<file path="src/rtl/req_encoder4to2.sv">
// Sequential 4-to-2 request encoder: captures multi-hot request pulses and
// presents them one at a time as binary codes over a valid/ready handshake.
module req_encoder4to2 #(
    parameter bit RR = 1'b1
) (
    input  logic       clk,
    input  logic       rst_n,
    input  logic [3:0] req,
    input  logic       out_ready,
    output logic       out_valid,
    output logic [1:0] out_code,
    output logic [3:0] out_onehot,
    output logic [3:0] pending,
    output logic       overrun,
    input  logic       clr_overrun
);

    localparam int unsigned N = 4;
    localparam int unsigned W = 2;

    logic [W-1:0] ptr;
    logic         load;
    logic [N-1:0] presented_mask;
    logic [N-1:0] req_eff;
    logic [N-1:0] cand;
    logic [W-1:0] sel;
    logic [W-1:0] idx;
    logic         found;
    logic         overrun_set;

    logic         out_valid_n;
    logic [W-1:0] out_code_n;
    logic [N-1:0] pending_n;
    logic [W-1:0] ptr_n;
    logic         overrun_n;

    // Candidate selection and next-state computation
    always_comb begin
        load           = !out_valid || out_ready;
        presented_mask = out_valid ? (N'(1) << out_code) : '0;
        // A request for the code held under stall merges into it rather than queueing a duplicate
        req_eff        = load ? req : (req & ~presented_mask);
        cand           = pending | req_eff;
        sel            = '0;
        idx            = '0;
        found          = 1'b0;

        if (RR) begin
            for (int i = 0; i < int'(N); i++) begin
                idx = ptr + W'(i);
                if (!found && cand[idx]) begin
                    sel   = idx;
                    found = 1'b1;
                end
            end
        end else begin
            for (int i = 0; i < int'(N); i++) begin
                if (cand[i]) begin
                    sel = W'(i);
                end
            end
        end

        overrun_set = (|(req & pending)) || (!load && (|(req & presented_mask)));

        out_valid_n = out_valid;
        out_code_n  = out_code;
        pending_n   = pending;
        ptr_n       = ptr;

        if (load) begin
            if (|cand) begin
                out_valid_n = 1'b1;
                out_code_n  = sel;
                pending_n   = cand & ~(N'(1) << sel);
                ptr_n       = sel + W'(1);
            end else begin
                out_valid_n = 1'b0;
                pending_n   = '0;
            end
        end else begin
            pending_n = pending | req_eff;
        end

        if (overrun_set) begin
            overrun_n = 1'b1;
        end else if (clr_overrun) begin
            overrun_n = 1'b0;
        end else begin
            overrun_n = overrun;
        end
    end

    always_ff @(posedge clk) begin
        if (!rst_n) begin
            out_valid <= 1'b0;
            out_code  <= '0;
            pending   <= '0;
            ptr       <= '0;
            overrun   <= 1'b0;
        end else begin
            out_valid <= out_valid_n;
            out_code  <= out_code_n;
            pending   <= pending_n;
            ptr       <= ptr_n;
            overrun   <= overrun_n;
        end
    end

    assign out_onehot = out_valid ? (N'(1) << out_code) : '0;

endmodule

</file>
<file path="config.mk">
export PLATFORM = asap7
export DESIGN_NAME = req_encoder4to2
export DESIGN_NICKNAME = d
export VERILOG_FILES = /design/src/rtl/req_encoder4to2.sv
export SDC_FILE = /design/constraint.sdc
export NUM_CORES = 1
export LEC_CHECK = 0
export BUFFER_PORTS_ARGS = -buffer_cell BUFx4_ASAP7_75t_R
export CORE_MARGIN = 1
export CORE_UTILIZATION = 40
export CORNER = TC
export DETAILED_ROUTE_END_ITERATION = 12
export PLACE_DENSITY = 0.72
export SLEW_MARGIN = 5
export SYNTH_ARGS = -nofsm -noshare
export SYNTH_HDL_FRONTEND = slang
export SYNTH_SLANG_ARGS = --single-unit
</file>
<file path="constraint.sdc">
# times in ps, capacitances in fF
create_clock -name clk -period 490 [get_ports clk]
set_input_delay 122.5 -clock clk [delete_from_list [all_inputs] [get_ports clk]]
set_output_delay 122.5 -clock clk [all_outputs]
set_load 2 [all_outputs]
</file>
==> results of run 1 <==
## through the flow
step	std cells	hold slack, ps
final	148	83.9
after global routing	148	85.0
after CTS	148	82.8
after detailed placement	144	82.6
after global placement	144	82.4
after floorplan	91	77.0
## placed cells by master, fill, tap and decap left out, types with 2 or more instances in the layout
master and instances:
DFFHQNx1 10, INVx1 14, OA21x2 5, AOI21x1 5
AND3x1 2, OR2x2 3, NOR2x1 4, AND4x1 2
AOI211x1 2, AOI221x1 2, NAND2x1 7, OR3x1 2
AO21x2 3, AO21x1 5, BUFx4 19, OA211x2 7
BUFx2 3
## power groups by stage
stage / Sequential, mW / Combinational [mW] / Clock [mW]
after floorplan: 0.0356 / 0.0437 / 0
after global placement: 0.0395 / 0.0502 / 0
after detailed placement: 0.0395 / 0.0505 / 0
after CTS: 0.0385 / 0.0508 / 0.0194
after global routing: 0.0390 / 0.0529 / 0.0203
final: 0.0386 / 0.0506 / 0.0193
## cell type report
class	instances	area, um2
Multi-Input combinational cell	61	6.98
Timing Repair Buffer	19	1.94
Fill cell	153	12.8
Sequential cell	10	2.92
Inverter	16	0.758
Tap cell	38	1.11
Clock buffer	4	0.335
## cells by family after synthesis
family,Yosys count
buf+inv,20
compound gates,35
simple gates,26
flops,10
## registers in the layout, indices dropped and copies added, names as in the netlist
signal,count
out_code,2
overrun,1
ptr,2
out_valid,1
pending,4
## path summary, 6_finish.rpt
path	cells after the start	startpoint	slack [ps]	to
setup / recovery	3	out_code[0]	153	out_onehot[1]
hold / removal	2	ptr[0]	84	ptr[0]
setup reg to reg	6	out_code[1]	184	ptr[0]
hold reg to reg	2	ptr[0]	84	ptr[0]
## metal layers
metal	GRT usage [%]	up-vias
M4	2.27	22
M2	12.4	496
M6	0	0
M1	-	359
M7	0	-
M3	11.0	64
M5	3.49	0
## critical path: cells and delay by family, from the launching register on
kind / cells / cell delay, ps
flip-flops: 1 / 80
buffers and inverters: 2 / 61
AND/OR/NAND/NOR: 1 / 31
==> flow_metrics.tcl, run 1 <==
set metrics [dict create \
    rsz0062_at_grt "false" \
    synth_compound_gate_area_share_pct 39.6 \
    die_area_um2 53.0 \
    cts_tree "built" \
    grt_pass1_wl_um 385 \
    finalCritPeriodShare_pct 68.9 \
    port_buffers 19 \
    cts_resized 0 \
    cp.arrival_ps 215 \
    htreeDepth 1 \
    ys_seq_area_share_pct 26.1 \
    start_util_pct 41.5 \
    path_max_fanout 7 \
    pin_count 20 \
    ys_types 32 \
    synth_comb_area_leader "compound AO/OA/AOI/OAI gates" \
    max_freq_mhz 2960 \
    slew_headroom_pct 72.5 \
    yosysTopAreaCell "DFFHQNx1" \
    setup_violations 0 \
    cts-root-buf "BUFx2" \
    topRoutingLayerUsed "M5" \
    drt_pass1_iterations 2 \
    p_comb_share_pct 46.6 \
    coreArea_um2 26.9 \
    cts_num_sinks 10 \
    crit_slowest_cell "DFFHQNx1" \
    clock_latency_ps 42 \
    tns_ps 0 \
    diodes 0 \
    switchingPower_mw 0.0420 \
    avgSynthCellArea_um2 0.123 \
    first_global_vias 865 \
    power_density_mw_per_mm2 7730 \
    hold_viol_final 0 \
    placed_area_um2 13.7 \
    final_util_pct 52.3 \
    die_y_um 7.28 \
    die_w_um 7.28 \
    fin_area_um2 14.0 \
    synth_area_leaders "DFFHQNx1, OA211x2, INVx1" \
    synth-adder-area-share_pct 0 \
    synth_xor_area_share_pct 0 \
    grt-ovfl-total 0 \
    layout.nets 119 \
    synth_area_um2 11.2 \
    clk_pin_slew_worst_paths_ps 23 \
    drc 0 \
    post-cts-setup-buffer-count 0 \
    seqPwrFrac_pct 35.6 \
    wire_per_inst_um 1.59 \
    skew_ps 3.23 \
    tightest_slew_ps 87.8 \
    internal_power_mw 0.0665 \
    p_clk_share_pct 17.8 \
    startpoint_type "register" \
    yosysMostFrequentCell "INVx1" \
    clockBufferDepth 2 \
    yosys.area_share.simple_pct 23.0 \
    ys_ff_latch 10 \
    rows 19 \
    syn-num-nets 99 \
    worst_slack_ps 153 \
    maxSlewViolCount 0 \
    synthArstFlopShare_pct 0 \
    slowest_delay_ps 80 \
    antenna_left 0 \
    outcome "complete, no violations" \
    grt_max_degree 9 \
    swShare_pct 38.7 \
    wl_m3_um 110 \
    dp_worst_setup_slack_ps 124 \
    finalPower_mw 0.109 \
    crit_required_ps 368 \
    track_usage_pct 5.91 \
    wl_m4_um 25 \
    endpoint_kind "output port" \
    crit_chain "INVx1 > AND3x1 > BUFx4" \
    layout-drive-gt1-share_pct 45.5 \
    ctsHoldBuffers 0 \
    area_delta_synth_final_pct 25.9 \
    numCtsBuffers 3 \
    synthCells 91 \
    ys_warn_count 1 \
    hold_path_class "reg2reg" \
    synth_top_area_share_pct 26.1 \
    hpwl_um 193 \
    vias 941 \
    wl_m2_um 83 \
    fin_crit_ps 337 \
    irDropWorstVdd_v 0.00256 \
    drtIter0Drc 23 \
    vias_per_cell 6.36 \
    place.gp.congestion 0.462 \
    ys.flop_type "DFFHQNx1" \
    p_leak_nw 11.2 \
    routed_wl_um 235 \
    cap_violations 0 \
    synth_common_cells "INVx1, DFFHQNx1, NAND2x1, OA211x2" \
    crit_type "reg2out" \
]
Note: power is estimated with default switching activity, not from simulation.
==> run 2, diff against run 1 <==
Settings changed: PLACE_DENSITY 0.72 to 0.75.
Clock period 490 ps to 290 ps, I/O delays scaled along.
==> run 2 against run 1 <==
Net effect: clock power up 67%; clock skew decreased by 0.72 ps; utilization up 4.6 points; largest cell class unchanged; largest power group unchanged; first-iteration DRC count decreased by 30%; wire length grew 5.5%.
==> flow_metrics.tcl, run 2 (same netlist as run 1, synthesis figures left out) <==
set metrics [dict create \
    crit_slowest_cell "DFFHQNx2" \
    crit_required_ps 319 \
    cts-root-buf "BUFx2" \
    htreeDepth 1 \
    rrSetupSlack_ps 5 \
    rows 19 \
    placed_area_um2 14.7 \
    port_buffers 19 \
    first_global_vias 922 \
    layout_common_cells "BUFx4, INVx1, BUFx3, DFFHQNx1" \
    min_path_cells 2 \
    place.gp.congestion 0.488 \
    fillers 147 \
    fin_area_um2 15.3 \
    die_area_um2 53.0 \
    rr_worst_depth 7 \
    skew_ps 2.52 \
    largest_register "pending" \
    multi_input_area_um2 6.98 \
    path_max_fanout 6 \
    clockBufferDepth 2 \
    wl_m2_um 93 \
    rsz0062_at_grt "false" \
    outcome "complete, no violations" \
    setup_violations 0 \
    cp.arrival_ps 315 \
    start_util_pct 41.5 \
    drt_pass1_iterations 3 \
    grt-ovfl-total 0 \
    layout.nets 132 \
    antenna_left 0 \
    vias 967 \
    tns_ps 0 \
    layout-drive-gt1-share_pct 53.7 \
    cap_violations 0 \
    power_density_mw_per_mm2 12900 \
    hpwl_um 197 \
    final-seq-area_um2 2.95 \
    finalCritPeriodShare_pct 98.4 \
    die_w_um 7.28 \
    tightest_slew_ps 67.1 \
    clk_pin_slew_worst_paths_ps 22 \
    max_freq_mhz 3500 \
    path_common_cell "AO21x2" \
    maxSlewViolCount 0 \
    endpoint_kind "register" \
    irDropWorstVdd_v 0.00457 \
    grt_max_degree 9 \
    hold_viol_final 0 \
    track_usage_pct 6.02 \
    fin_crit_ps 285 \
    slowest_delay_ps 76 \
    die_y_um 7.28 \
    crit_type "reg2reg" \
    cts_num_sinks 10 \
    p_leak_nw 13.1 \
    final_cells 161 \
    dp_cells 155 \
    routed_wl_um 248 \
    drc 0 \
    wl_m3_um 118 \
    grt_pass1_wl_um 384 \
    vias_per_cell 6.01 \
    final_common_cell "BUFx4" \
    crit_chain "BUFx6f > INVx4 > OR3x2 > AO21x2 > AO21x2 > NAND3x1 > AND3x2" \
    pin_count 20 \
    top_regs "pending: 4 flops, out_code: 2 flops, ptr: 2 flops" \
    clock_latency_ps 41 \
    finalPower_mw 0.197 \
    coreArea_um2 26.9 \
    largest_register_ffs 4 \
    area_delta_synth_final_pct 37.0 \
    slew_headroom_pct 79.0 \
    cts_tree "built" \
    diodes 0 \
    drtIter0Drc 16 \
    hold_path_class "in2reg" \
    worst_slack_ps 4.54 \
    startpoint_type "register" \
    dp_worst_setup_slack_ps -19.2 \
    wire_per_inst_um 1.54 \
    numCtsBuffers 3 \
    wl_m4_um 19 \
]
[run 2: cell types whose count changed in the layout (fill, tap and decap cells not counted)]
cell,previous run,this run
INVx1,14,13
DFFHQNx2,0,2
INVx2,1,2
BUFx3,0,12
BUFx6f,0,1
DFFHQNx1,10,8
[run 2: critical path: cells and delay by family (launching register included)]
family | cells | cell delay (ps)
flops | 1 | 76
buf+inv | 2 | 34
simple gates | 3 | 99
compound gates | 2 | 62
[run 2: repair_timing]
| item | in CTS | in global routing |
|---|---|---|
| hold buffers | 0 | 0 |
| setup buffers | 0 | 2 |
| cloned | 0 | 0 |
| endpoints found under the hold margin | 0 | 0 |
| gates resized for setup | 3 | 0 |
| endpoints found under the setup margin | 4 | 5 |
[run 2: path summary, 6_finish.rpt]
kind / start / endpoint
worst max-delay path: out_code[1] / ptr[0]
worst min-delay path: rst_n / out_valid
worst max register to register: out_code[1] / ptr[0]
worst min register to register: ptr[0] / ptr[0]
[run 2: power breakdown]
| part | total [mW] | switching, mW | internal, mW |
|---|---|---|---|
| Sequential | 0.0641 | 0.0110 | 0.0531 |
| Combinational | 0.101 | 0.0471 | 0.0535 |
| Clock | 0.0322 | 0.0154 | 0.0169 |
[run 2: metrics by stage]
step | hold slack (ps) | utilization, %
3_5_place_dp | 83.3 | 54.6
4_1_cts | 60.2 | 56.0
5_1_grt | 59.6 | 56.9
6_report | 60.6 | 56.9
2_1_floorplan | 75.6 | -
3_3_place_gp | 82.5 | 54.6
[run 2: layout make-up]
type | instances | share of cell area (%)
clock buffer | 4 | 2.19
multi-input combinational | 61 | 45.7
tap | 38 | 7.25
inverter | 16 | 5.06
sequential | 10 | 19.3
timing repair buffer | 32 | 20.5
[run 2: routing by layer]
metal	global-route usage, %	vias to the layer above	share of wire [%]
M1	-	385	-
M2	12.2	511	38
M3	11.5	53	48
M4	1.79	18	7.7
M5	4.24	0	6.9
M6	0	0	0
M7	0	-	0
